[src/rtl/tx_word_sequencer_1553.sv]
// Transmit word sequencer for encoder_1553: descriptor FIFO, single-cycle
// csw/dw launch strobes, tx_busy handshake with timeout and inter-word gap.
module tx_word_sequencer_1553 #(
  parameter int DEPTH        = 16,
  parameter int GAP_CYCLES   = 8,
  parameter int BUSY_TIMEOUT = 4
) (
  input  logic                     enc_clk,
  input  logic                     rst,
  input  logic                     enable,
  input  logic                     wr_en,
  input  logic [17:0]              wr_word,
  input  logic                     tx_busy,
  output logic [15:0]              tx_dword,
  output logic                     tx_csw,
  output logic                     tx_dw,
  output logic                     full,
  output logic                     empty,
  output logic [$clog2(DEPTH):0]   count,
  output logic                     overflow,
  output logic                     err_sync,
  output logic                     err_timeout,
  output logic [15:0]              words_sent
);

  localparam int AW = $clog2(DEPTH);
  localparam int CW = AW + 1;
  localparam int TW = $clog2(BUSY_TIMEOUT + 1);
  localparam int GW = $clog2(GAP_CYCLES + 1);

  typedef enum logic [2:0] {
    S_IDLE,
    S_POP,
    S_LAUNCH,
    S_WAIT_BUSY,
    S_BUSY,
    S_GAP
  } state_t;

  state_t          r_state;
  state_t          w_next;

  logic [17:0]     r_mem [DEPTH];
  logic [AW-1:0]   r_wptr;
  logic [AW-1:0]   r_rptr;
  logic [CW-1:0]   r_count;
  logic [17:0]     r_hold;
  logic [15:0]     r_dword;
  logic [15:0]     r_sent;
  logic            r_overflow;
  logic [TW-1:0]   r_timer;
  logic [GW-1:0]   r_gap;

  logic            w_full;
  logic            w_empty;
  logic            w_pop;
  logic            w_push;
  logic            w_launch;
  logic            w_err_sync;
  logic            w_err_tmo;

  assign w_full  = (r_count == CW'(DEPTH));
  assign w_empty = (r_count == '0);
  assign w_pop   = (r_state == S_IDLE) && enable && !w_empty;
  // A full FIFO still accepts a write when the head leaves in the same cycle.
  assign w_push  = wr_en && (!w_full || w_pop);

  always_ff @(posedge enc_clk) begin
    if (w_push) begin
      r_mem[r_wptr] <= wr_word;
    end
  end

  always_ff @(posedge enc_clk or posedge rst) begin
    if (rst) begin
      r_wptr     <= '0;
      r_rptr     <= '0;
      r_count    <= '0;
      r_hold     <= '0;
      r_overflow <= 1'b0;
    end else begin
      r_overflow <= wr_en && !w_push;
      if (w_push) begin
        r_wptr <= r_wptr + AW'(1);
      end
      if (w_pop) begin
        r_rptr <= r_rptr + AW'(1);
        r_hold <= r_mem[r_rptr];
      end
      if (w_push && !w_pop) begin
        r_count <= r_count + CW'(1);
      end else if (w_pop && !w_push) begin
        r_count <= r_count - CW'(1);
      end
    end
  end

  always_comb begin
    w_next     = r_state;
    w_launch   = 1'b0;
    w_err_sync = 1'b0;
    w_err_tmo  = 1'b0;
    unique case (r_state)
      S_IDLE: begin
        if (w_pop) begin
          w_next = S_POP;
        end
      end
      S_POP: begin
        if (r_hold[17] ^ r_hold[16]) begin
          w_launch = 1'b1;
          w_next   = S_LAUNCH;
        end else begin
          w_err_sync = 1'b1;
          w_next     = S_IDLE;
        end
      end
      S_LAUNCH: begin
        w_next = S_WAIT_BUSY;
      end
      S_WAIT_BUSY: begin
        if (tx_busy) begin
          w_next = S_BUSY;
        end else if (r_timer == TW'(BUSY_TIMEOUT - 1)) begin
          w_err_tmo = 1'b1;
          w_next    = S_GAP;
        end
      end
      S_BUSY: begin
        if (!tx_busy) begin
          w_next = S_GAP;
        end
      end
      S_GAP: begin
        // Busy reappearing during the gap is treated as a still-running word.
        if (tx_busy) begin
          w_next = S_BUSY;
        end else if (r_gap == GW'(GAP_CYCLES - 1)) begin
          w_next = S_IDLE;
        end
      end
      default: begin
        w_next = S_IDLE;
      end
    endcase
  end

  always_ff @(posedge enc_clk or posedge rst) begin
    if (rst) begin
      r_state <= S_IDLE;
      r_dword <= '0;
      r_sent  <= '0;
      r_timer <= '0;
      r_gap   <= '0;
    end else begin
      r_state <= w_next;
      if (w_launch) begin
        r_dword <= r_hold[15:0];
        r_sent  <= r_sent + 16'd1;
      end
      if (r_state == S_WAIT_BUSY) begin
        r_timer <= r_timer + TW'(1);
      end else begin
        r_timer <= '0;
      end
      if (r_state == S_GAP) begin
        r_gap <= r_gap + GW'(1);
      end else begin
        r_gap <= '0;
      end
    end
  end

  assign tx_dword    = r_dword;
  assign tx_csw      = (r_state == S_LAUNCH) && r_hold[17];
  assign tx_dw       = (r_state == S_LAUNCH) && r_hold[16];
  assign full        = w_full;
  assign empty       = w_empty;
  assign count       = r_count;
  assign overflow    = r_overflow;
  assign err_sync    = w_err_sync;
  assign err_timeout = w_err_tmo;
  assign words_sent  = r_sent;

endmodule

[config.mk]
export PLATFORM = asap7
export DESIGN_NAME = tx_word_sequencer_1553
export DESIGN_NICKNAME = d
export VERILOG_FILES = /design/src/rtl/tx_word_sequencer_1553.sv
export SDC_FILE = /design/constraint.sdc
export NUM_CORES = 1
export LEC_CHECK = 0
export ABC_AREA = 1
export BUFFER_PORTS_ARGS = -buffer_cell BUFx2_ASAP7_75t_R
export CAP_MARGIN = 40
export CORE_MARGIN = 0.5
export CORE_UTILIZATION = 67
export CORNER = TC
export CTS_CLUSTER_SIZE = 10
export DETAILED_ROUTE_END_ITERATION = 12
export PLACE_DENSITY = 0.88
export RECOVER_POWER = 100
export SYNTH_ARGS = -nofsm -noshare
export SYNTH_HDL_FRONTEND = slang
export SYNTH_SLANG_ARGS = --single-unit
[constraint.sdc]
# times in ps, capacitances in fF
create_clock -name enc_clk -period 530 [get_ports enc_clk]
set_input_delay 53 -clock enc_clk [delete_from_list [all_inputs] [get_ports enc_clk]]
set_output_delay 53 -clock enc_clk [all_outputs]
set_load 1 [all_outputs]
==> results.md, run 1 <==
* Total die area at 411 um2
* Net Sw Power at 1.49 mW
* Clk pin slew, worst setup/hold paths at 15 ps
* Remaining Overflow, GRT at 0
* Setup CP Type: flip-flop to flip-flop
* # setup viols final at 0
* Drt pass-1 iters at 4
* RSZ-0062 raised after global routing: false
* End of the critical path: r_mem[7][7]
* Avg WL per Cell at 2.28 um
* First-pass GRT wire length at 7410 um
* Reg power frac at 44.0%
* Fmax at 2190 MHz
* DP Area at 251 um2
* Synth cell count leaders: 288 x DFFHQNx1, 241 x NAND2x1, 230 x NOR2x1
* Routed wl M3 at 2440 um
* N_diodes at 0
* Critical path required time at 611 ps
* Pwr per Cell Area at 16200 nW/um2
* Critical Path Fanout Max at 36
* Leak pwr at 198 nW
* WL final at 4730 um
* Largest net degree at the start of global routing at 79
* Register area share after synthesis at 45.0%
* Cell mode on critical path: NOR2x1
* Period minus WS final at 458 ps
* Pint at 2.74 mW
* Top FF cell, synth: DFFHQNx1
* Max-cap violations at 0
* Remaining antenna violation count at 0
* RR Endpoint: r_mem[7][7]
* Top Ports at 67
* Area Growth Syn to Fin at 4.60%
* Warnings from Yosys at 1
* Vias in the first global route at 14500
* Post-Syn Instances at 1829
* Crit. Startpoint: r_state[2]
* Startpoint types: flip-flop
* Vias/cell at 7.71
* Initial drt markers at 238
* CTS Buf Count at 44
* CP max-delay cell: DFFASRHQNx1
* #FFs+latches synth at 362
* Sw Share at 35.2%
* CTS sink cnt at 362
* Final Max Tran Viols at 105
* Outcome: finished with violations
* Top Layer Used: M5
* Post-DP HPWL at 2970 um
* WL M4 at 603 um
* Syn avg cell area at 0.136 um2
* CP arrival at 539 ps
* Hold Violations, Final at 0
* Tightest Hold Check Type: input pin to flip-flop
* Comb power frac at 41.2%
* CTS tree: built
* Core Region at 369 um2
* CTS Buffer Depth at 3
* Share of the synthesized area in the top cell type at 33.7%
* Initial core utilization at 67.5%
* Util after Layout at 70.6%
* R2R setup slack at 72 ps
* Clock network power share at 14.8%
* Residual DRC at 0
* Synth area leaders: DFFHQNx1 34%, DFFASRHQNx1 11%, NAND2x1 8.5%
* Crit end category: flip-flop
* Vias at 16000
* Fin area at 260 um2
* Clock Latency Late Sink at 99 ps
* Slowest stage delay, CP at 78 ps
* Final net count at 1928
* H-tree depth at 2
* Mapped cell area at 249 um2
* Layout cell share with drive strength beyond 1 at 19.8%
* Worst Skew at 7.25 ps
* RePlAce Congestion at 0.563
* Post-CTS setup buffers at 0
* CP Cell Sequence: INVx1, NOR2x1, NAND2x1, AOI21x1, NAND2x1, NOR2x1, NAND2x2, NOR2x2, NOR2x1, AO21x1
* Setup TNS at 0 ps
* Least-Margin Pin Slew at 391 ps
* Total Routing Usage GR at 14.0%
* Post-cts sizing count at 0
* PortBufs at 66
* Reg2reg start: r_state[2]
* Worst hold slack at 5.10 ps
* Count leader, synth: DFFHQNx1
* Die Height at 20.3 um
* Filler cells at 1817
* WL M2 at 1620 um
* Ys async rst share at 20.4%
* Worst reg-to-reg path cell count at 10
* Die Width at 20.3 um
* Number of core rows at 71
* Cell taking the most area after synthesis: DFFHQNx1
* Failing checks: max-slew violations
* Peak supply drop at 0.00619 V
* Distinct cell type count after synthesis at 37
* Tcrit/Tclk final at 86.3%
* Clk Tree Root Cell: BUFx4
* Worst slew margin at -22.1%
## logic make-up (layout without fill, tap and decap cells)
family                     after synthesis  count (layout)  synth area share (%)
buffers and inverters                  276             307                  7.91
other                                    1              74                0.0176
xor gates and xnor gates                23              23                  1.48
DFF                                    362             362                  45.0
AOI/OAI and AO/OA                      599             599                  25.0
adders and majority gates                1               1                0.0820
and+or+nand+nor                        567             567                  20.5
## worst min path at each step
stage	startpoint	to	slack, ps	depth (start not counted)
after floorplan	r_mem[12][1]	r_mem[12][1]	49	1
after global placement	r_mem[8][9]	r_mem[8][9]	51	1
after detailed placement	r_mem[8][8]	r_mem[8][8]	51	1
after CTS	enable	overflow	0.3	4
after global routing	wr_word[1]	r_mem[9][1]	0.2	2
final	enable	overflow	5	4
## cell type report
cell class,instances,area (um2),share of cell area (%)
clock buffers,74,10.1,3.89
clock inverters,1,0.0437,0.0168
inverters,117,5.15,1.98
multi-input cells,1190,117,44.9
flip-flops and latches,362,112,43.0
well taps,142,4.14,1.59
tie cells,74,3.24,1.24
repair buffers,115,8.69,3.34
## timing repair
item / in CTS / in global routing
hold buffers: 5 / 2
endpoints found under the setup margin: 0 / 0
hold endpoints to repair: 16 / 2
## per-layer routing
metal	vias up	track usage (%)
M1	6081	-
M2	8802	33.1
M3	1024	30.1
M4	100	2.85
M5	0	2.00
M6	0	0
M7	-	0
## registers in the layout, indices dropped and copies added, names as in the netlist, 4 cells and up
signal / flops
r_wptr: 4
count: 5
r_hold: 18
r_mem: 288
words_sent: 16
r_gap: 4
r_rptr: 4
tx_dword: 16
## cell usage in the layout (no fill, tap or decap), drive strengths merged, types with 2 or more instances in the layout
cell,instances
AOI22,11
DFFHQN,288
TIEHI,74
AO32,36
OR4,2
AND3,34
NAND3,3
INV,118
XNOR2,2
AND4,3
XOR2,21
OR3,18
OAI21,170
AO21,245
NOR2,233
OA21,99
DFFASRHQN,74
BUF,189
OA211,12
NAND2,246
NOR3,7
AOI21,24
AND2,18
OR2,2
## stage by stage
step | setup WS, ps | total power [mW] | cells
2_1_floorplan | 153 | 3.42 | 1902
3_3_place_gp | 130 | 3.58 | 1993
3_5_place_dp | 121 | 3.62 | 1993
4_1_cts | 119 | 4.22 | 2073
5_1_grt | 60.9 | 4.36 | 2075
6_report | 72.4 | 4.23 | 2075
## worst max-delay path, delay by kind of cell, from the launching register on
kind	cells	cell delay, ps
buffers and inverters	1	39
AOI/OAI and AO/OA	2	55
DFF	1	78
and+or+nand+nor	7	243
## power groups by stage
| stage | combinational (mW) | clock, mW | sequential (mW) |
|---|---|---|---|
| CTS | 1.74 | 0.625 | 1.86 |
| floorplan | 1.57 | 0 | 1.84 |
| finish | 1.74 | 0.625 | 1.86 |
| global placement | 1.70 | 0 | 1.88 |
| global route | 1.82 | 0.652 | 1.89 |
| detailed placement | 1.73 | 0 | 1.89 |
Power figures use the tool's default switching activity.
==> run 2: changes to the inputs <==
--- a/config.mk
+++ b/config.mk
@@ -13,7 +13,7 @@
 export CORNER = TC
 export CTS_CLUSTER_SIZE = 10
 export DETAILED_ROUTE_END_ITERATION = 12
-export PLACE_DENSITY = 0.88
+export PLACE_DENSITY_LB_ADDON = 0.08
 export RECOVER_POWER = 100
 export SYNTH_ARGS = -nofsm -noshare
 export SYNTH_HDL_FRONTEND = slang
==> results.md, run 2 (synthesis results as in run 1) <==
* Drt pass-1 iters at 4 (unchanged)
* Commonest non-fill, non-tap cell in the layout: DFFHQNx1
* Initial core utilization at 67.5% (unchanged)
* Final net count at 1937 (+0.47%)
* Vias at 15600 (-2.3%)
* Max-cap violations at 1 (+1)
* PortBufs at 66 (unchanged)
* Area Growth Syn to Fin at 4.59% (about the same)
* CTS Buffer Depth at 3 (unchanged)
* Filler cells at 1918 (+5.6%)
* Top Layer Used: M5
* # setup viols final at 0 (unchanged)
* Avg WL per Cell at 2.24 um (-1.7%)
* Cells after DPL at 1989 (-0.20%)
* Number of core rows at 71 (unchanged)
* Layout cell share with drive strength beyond 1 at 19.9% (+0.12 points)
* Post-DP HPWL at 2870 um (-3.3%)
* Period minus WS final at 462 ps (+4.41 ps)
* Peak supply drop at 0.00421 V (-32%)
* CTS tree: built
* RSZ-0062 raised after global routing: false
* Critical path required time at 621 ps (+10 ps)
* WL M2 at 1790 um (+11%)
* Top Ports at 67 (unchanged)
* Multi-input gate area in the final layout at 117 um2 (about the same)
* Failing checks: max-capacitance violations, max-slew violations
* Crit end category: flip-flop
* Core Region at 369 um2 (unchanged)
* Die Width at 20.3 um (unchanged)
* Clk pin slew, worst setup/hold paths at 15 ps (about the same)
* Initial drt markers at 251 (+5.5%)
* Worst Skew at 6.60 ps (-0.649 ps)
* Least-Margin Pin Slew at 470 ps (+79.5 ps)
* Vias in the first global route at 14300 (-1.2%)
* Setup CP Type: flip-flop to flip-flop
* Max FFs per register at 288 (unchanged)
* Die Height at 20.3 um (unchanged)
* Setup TNS at 0 ps (unchanged)
* Largest reg by FF count: r_mem
* Vias/cell at 7.53 (-2.4%)
* Register area at 112 um2 (unchanged)
* Final Max Tran Viols at 56 (-47%)
* Total die area at 411 um2 (unchanged)
* WL final at 4660 um (-1.6%)
* Worst slew margin at -47.0% (-25 points)
* Hold Crit Depth at 2 (-2)
* Pwr per Cell Area at 16100 nW/um2 (-1.1%)
* H-tree depth at 2 (unchanged)
* RePlAce Congestion at 0.559 (-0.62%)
* Clk Tree Root Cell: BUFx4
* Remaining antenna violation count at 0 (unchanged)
* First-pass GRT wire length at 7340 um (-0.89%)
* Post-Layout Cell Count at 2078 (+0.14%)
* Critical Path Fanout Max at 36 (unchanged)
* WL M4 at 533 um (-12%)
* Total Routing Usage GR at 13.9% (-0.075 points)
* Worst reg-to-reg path cell count at 10 (unchanged)
* N_diodes at 0 (unchanged)
* CTS Buf Count at 43 (-2.3%)
* CTS sink cnt at 362 (unchanged)
* Residual DRC at 0 (unchanged)
* Routed wl M3 at 2260 um (-7.5%)
* Leak pwr at 198 nW (-0.17%)
* Startpoint types: flip-flop
* Hold Violations, Final at 0 (unchanged)
* Util after Layout at 70.6% (about the same)
* Outcome: finished with violations
* Remaining Overflow, GRT at 0 (unchanged)
* Fmax at 2160 MHz (-0.96%)
* Tightest Hold Check Type: input pin to flip-flop
* Clock Latency Late Sink at 101 ps (+2 ps)
* Most frequent cells in the layout: 288 x DFFHQNx1, 244 x NAND2x1, 231 x NOR2x1
* Largest registers: r_mem (288), r_hold (18)
* Largest net degree at the start of global routing at 79 (unchanged)
* Tcrit/Tclk final at 87.2% (+0.83 points)
* CP arrival at 553 ps (+14 ps)
[run 2: changes by cell type in the layout (fill, tap and decap cells not counted), sizes merged]
cell,before,now
INV,118,117
BUF,189,193
[run 2: timing repair]
action / in CTS / in global routing
endpoints found under the hold margin: 20 / 31
hold buffers: 11 / 10
setup buffers: 0 / 0
resized for setup: 0 / 0
[run 2: metrics by stage]
stage          power, mW  cell area (um2)  setup slack, ps  hold WS (ps)
2_1_floorplan       3.42              252              153          49.4
3_3_place_gp        3.58              250              124          50.9
3_5_place_dp        3.61              250              114          51.4
4_1_cts             4.19              260              113       0.00805
5_1_grt             4.32              260             51.7         0.593
6_report            4.18              260             67.9          5.88
[run 2: worst paths after layout]
kind / to / slack [ps] / startpoint
worst min register to register: r_mem[14][16] / 51 / r_mem[14][16]
worst max-delay path: r_mem[5][12] / 68 / r_state[2]
min in group asynchronous: overflow / 68 / rst
max in group asynchronous: r_hold[10] / 256 / rst
worst max register to register: r_mem[5][12] / 68 / r_state[2]
worst min-delay path: r_mem[7][16] / 6 / wr_word[16]
[run 2: area by class of cell]
type / count / area share (%)
timing repair buffer: 125 / 3.65
tap: 142 / 1.59
multi-input combinational: 1190 / 44.9
tie: 74 / 1.24
inverter: 117 / 1.98
sequential: 362 / 43.0
clock buffer: 68 / 3.61
[run 2: routing by layer]
metal,global-route usage (%),vias to the layer above
M6,0,0
M3,28.0,857
M2,34.7,8597
M1,-,6093
M7,0,-
M5,1.99,0
M4,3.44,94
[run 2: where the power goes]
part | switching, mW | total [mW] | leakage (nW) | internal [mW]
sequential | 0.333 | 1.87 | 78.8 | 1.53
clock | 0.273 | 0.594 | 12.0 | 0.321
combinational | 0.865 | 1.72 | 107 | 0.857
total | 1.47 | 4.18 | 198 | 2.71
[run 2: worst max-delay path, stage by stage, from the launching register on]
cell         delay [ps]
DFFASRHQNx1          76
INVx1                34
NOR2x1               24
NAND2x1              20
AOI21x1              44
NAND2x1              36
NOR2x2               23
AND3x1               27
BUFx2                85
NOR2x1               29
AO21x1               27
==> run 3: changes to the inputs <==
--- a/config.mk
+++ b/config.mk
@@ -5,7 +5,6 @@
 export SDC_FILE = /design/constraint.sdc
 export NUM_CORES = 1
 export LEC_CHECK = 0
-export ABC_AREA = 1
 export BUFFER_PORTS_ARGS = -buffer_cell BUFx2_ASAP7_75t_R
 export CAP_MARGIN = 40
 export CORE_MARGIN = 0.5
==> results.md, run 3 <==
* Period minus WS final at 513 ps (+50.9 ps)
* Leak pwr at 193 nW (-2.4%)
* Setup CP Type: flip-flop to flip-flop
* Post-Syn Instances at 1780 (-2.7%)
* Crit end category: flip-flop
* Core Region at 360 um2 (-2.2%)
* Top Ports at 67 (unchanged)
* CTS tree: built
* Setup TNS at 0 ps (unchanged)
* CTS Buffer Depth at 3 (unchanged)
* Mapped cell area at 245 um2 (-1.6%)
* Commonest non-fill, non-tap cell in the layout: AO21x1
* Clock Latency Late Sink at 99 ps (-3 ps)
* Filler cells at 1952 (+1.8%)
* Warnings from Yosys at 1 (unchanged)
* Most frequent cells in the layout: 311 x AO21x1, 288 x DFFHQNx1, 214 x NOR2x1
* Critical Path Fanout Max at 182 (+410%)
* Initial drt markers at 317 (+26%)
* WL final at 4750 um (+2.0%)
* CTS Buf Count at 44 (+2.3%)
* Count leader, synth: AO21x1
* Tcrit/Tclk final at 96.8% (+9.6 points)
* Max-cap violations at 0 (-1)
* # setup viols final at 0 (unchanged)
* RePlAce Congestion at 0.568 (+1.5%)
* Crit. Startpoint: r_rptr[0]
* Die Height at 20.1 um (-0.77%)
* Util after Layout at 70.8% (+0.14 points)
* Net Sw Power at 1.42 mW (-3.7%)
* Register area share after synthesis at 45.8% (+0.74 points)
* Critical path required time at 606 ps (-16 ps)
* Startpoint types: flip-flop
* Post-DP HPWL at 2930 um (+2.1%)
* Post-cts sizing count at 0 (unchanged)
* Least-Margin Pin Slew at 552 ps (+81.5 ps)
* Clk pin slew, worst setup/hold paths at 15 ps (about the same)
* Worst Skew at 7.40 ps (+0.793 ps)
* Largest net degree at the start of global routing at 183 (+130%)
* Ys async rst share at 20.4% (unchanged)
* Pint at 2.88 mW (+6.1%)
* End of the critical path: r_hold[2]
* Pwr per Cell Area at 16800 nW/um2 (+4.8%)
* Syn avg cell area at 0.138 um2 (+1.1%)
* CTS sink cnt at 362 (unchanged)
* Layout cell share with drive strength beyond 1 at 26.5% (+6.6 points)
* Fmax at 1950 MHz (-9.9%)
* Clock network power share at 14.0% (-0.2 points)
* Clk Tree Root Cell: BUFx4
* Reg power frac at 42.9% (-1.7 points)
* Tightest Hold Check Type: input pin to flip-flop
* Hold Startpoint: wr_word[16]
* Avg WL per Cell at 2.34 um (+4.5%)
* Sw Share at 33.0% (-2.2 points)
* RSZ-0062 raised after global routing: false
* Comb power frac at 43.1% (+1.9 points)
* Synth area leaders: DFFHQNx1 34%, DFFASRHQNx1 11%, AO21x1 11%
* RR Endpoint: r_hold[2]
* Residual DRC at 0 (unchanged)
* #FFs+latches synth at 362 (unchanged)
* Largest reg by FF count: r_mem
* Reg2reg start: r_rptr[0]
* Distinct cell type count after synthesis at 41 (+11%)
* Failing checks: max-slew violations
* Total Routing Usage GR at 14.0% (+0.12 points)
* Number of core rows at 70 (-1.4%)
* Outcome: finished with violations
* Worst slew margin at -72.4% (-25 points)
* Vias at 15900 (+1.5%)
* Final net count at 1885 (-2.7%)
* Area Growth Syn to Fin at 4.14%
* Peak supply drop at 0.00743 V (+76%)
* Synth cell count leaders: 311 x AO21x1, 288 x DFFHQNx1, 214 x NOR2x1
* Vias in the first global route at 14200 (-0.94%)
* Hold Violations, Final at 0 (unchanged)
* Worst reg-to-reg path cell count at 6 (-4)
* R2R setup slack at 17 ps (-51 ps)
* H-tree depth at 2 (unchanged)
* Total die area at 405 um2 (-1.5%)
* Share of the synthesized area in the top cell type at 34.3% (+0.55 points)
* First-pass GRT wire length at 7360 um (+0.33%)
* Drt pass-1 iters at 4 (unchanged)
* Final Max Tran Viols at 183 (+230%)
* N_diodes at 0 (unchanged)
* Remaining antenna violation count at 0 (unchanged)
* Top FF cell, synth: DFFHQNx1
* PortBufs at 66 (unchanged)
* Remaining Overflow, GRT at 0 (unchanged)
* Cell taking the most area after synthesis: DFFHQNx1
* Largest registers: r_mem (288), r_hold (18)
* CP arrival at 589 ps (+35 ps)
* Die Width at 20.1 um (-0.77%)
* Vias/cell at 7.83 (+4.1%)
* Max FFs per register at 288 (unchanged)
* Initial core utilization at 68.0% (+0.43 points)
run 3: worst min-delay path by stage:
stage	cells past startpoint	to
floorplan	1	r_mem[5][10]
global placement	1	r_mem[5][0]
detailed placement	1	r_mem[5][0]
CTS	2	r_mem[6][14]
global route	2	r_mem[3][16]
finish	2	r_mem[2][16]
run 3: worst max-delay path, stage by stage (launching register included):
cell         delay [ps]
DFFASRHQNx1          70
BUFx4                85
AND2x2               94
AO21x1               25
AO221x1              31
OAI22x1              16
AO21x1               23
run 3: cell type report:
cell class,count,area [um2],share of cell area [%]
tie cells,74,3.24,1.27
repair buffers,114,8.68,3.40
inverters,90,3.98,1.56
clock buffers,71,9.54,3.74
well taps,140,4.08,1.60
clock inverters,2,0.117,0.0457
flip-flops and latches,362,112,43.9
multi-input cells,1175,113,44.4
run 3: metal layers:
metal  wire length [um]  track usage (%)  vias to the layer above  share of wire, %
M5                   85             2.24                        0               1.8
M1                    -                -                     6049                 -
M6                    0                0                        0                 0
M3                 2220             27.1                     1037                47
M7                    0                0                        -                 0
M2                 1840             36.2                     8699                39
M4                  604             3.43                       98                13
run 3: through the flow:
stage               instance area (um2)  total power [mW]  worst slack [ps]  hold slack (ps)  cells
floorplan                           248              3.51               191             49.4   1853
global placement                    245              3.66               134             51.0   1941
detailed placement                  245              3.68               131             51.5   1941
CTS                                 255              4.27               126           0.0702   2023
global route                        255              4.42              56.5            0.124   2028
finish                              255              4.29              17.0             6.18   2028
run 3: kinds of logic (layout without fill, tap and decap cells):
family,count (synthesis),in the layout,synth area share (%)
and+or+nand+nor,587,587,21.4
AOI/OAI and AO/OA,562,562,23.2
DFF,362,362,45.8
buffers and inverters,242,277,7.86
xor gates and xnor gates,24,24,1.60
adders and majority gates,2,2,0.137
other,1,74,0.0179
run 3: timing repair:
item | CTS | global route
hold buffers | 9 | 5
setup buffers | 0 | 0
endpoints found under the hold margin | 78 | 15
run 3: power by group through the flow:
stage | Sequential, mW | Combinational (mW) | Clock (mW)
after floorplan | 1.81 | 1.70 | 0
after detailed placement | 1.86 | 1.82 | 0
after global routing | 1.87 | 1.93 | 0.627
after CTS | 1.84 | 1.82 | 0.601
after global placement | 1.86 | 1.79 | 0
final | 1.84 | 1.85 | 0.600
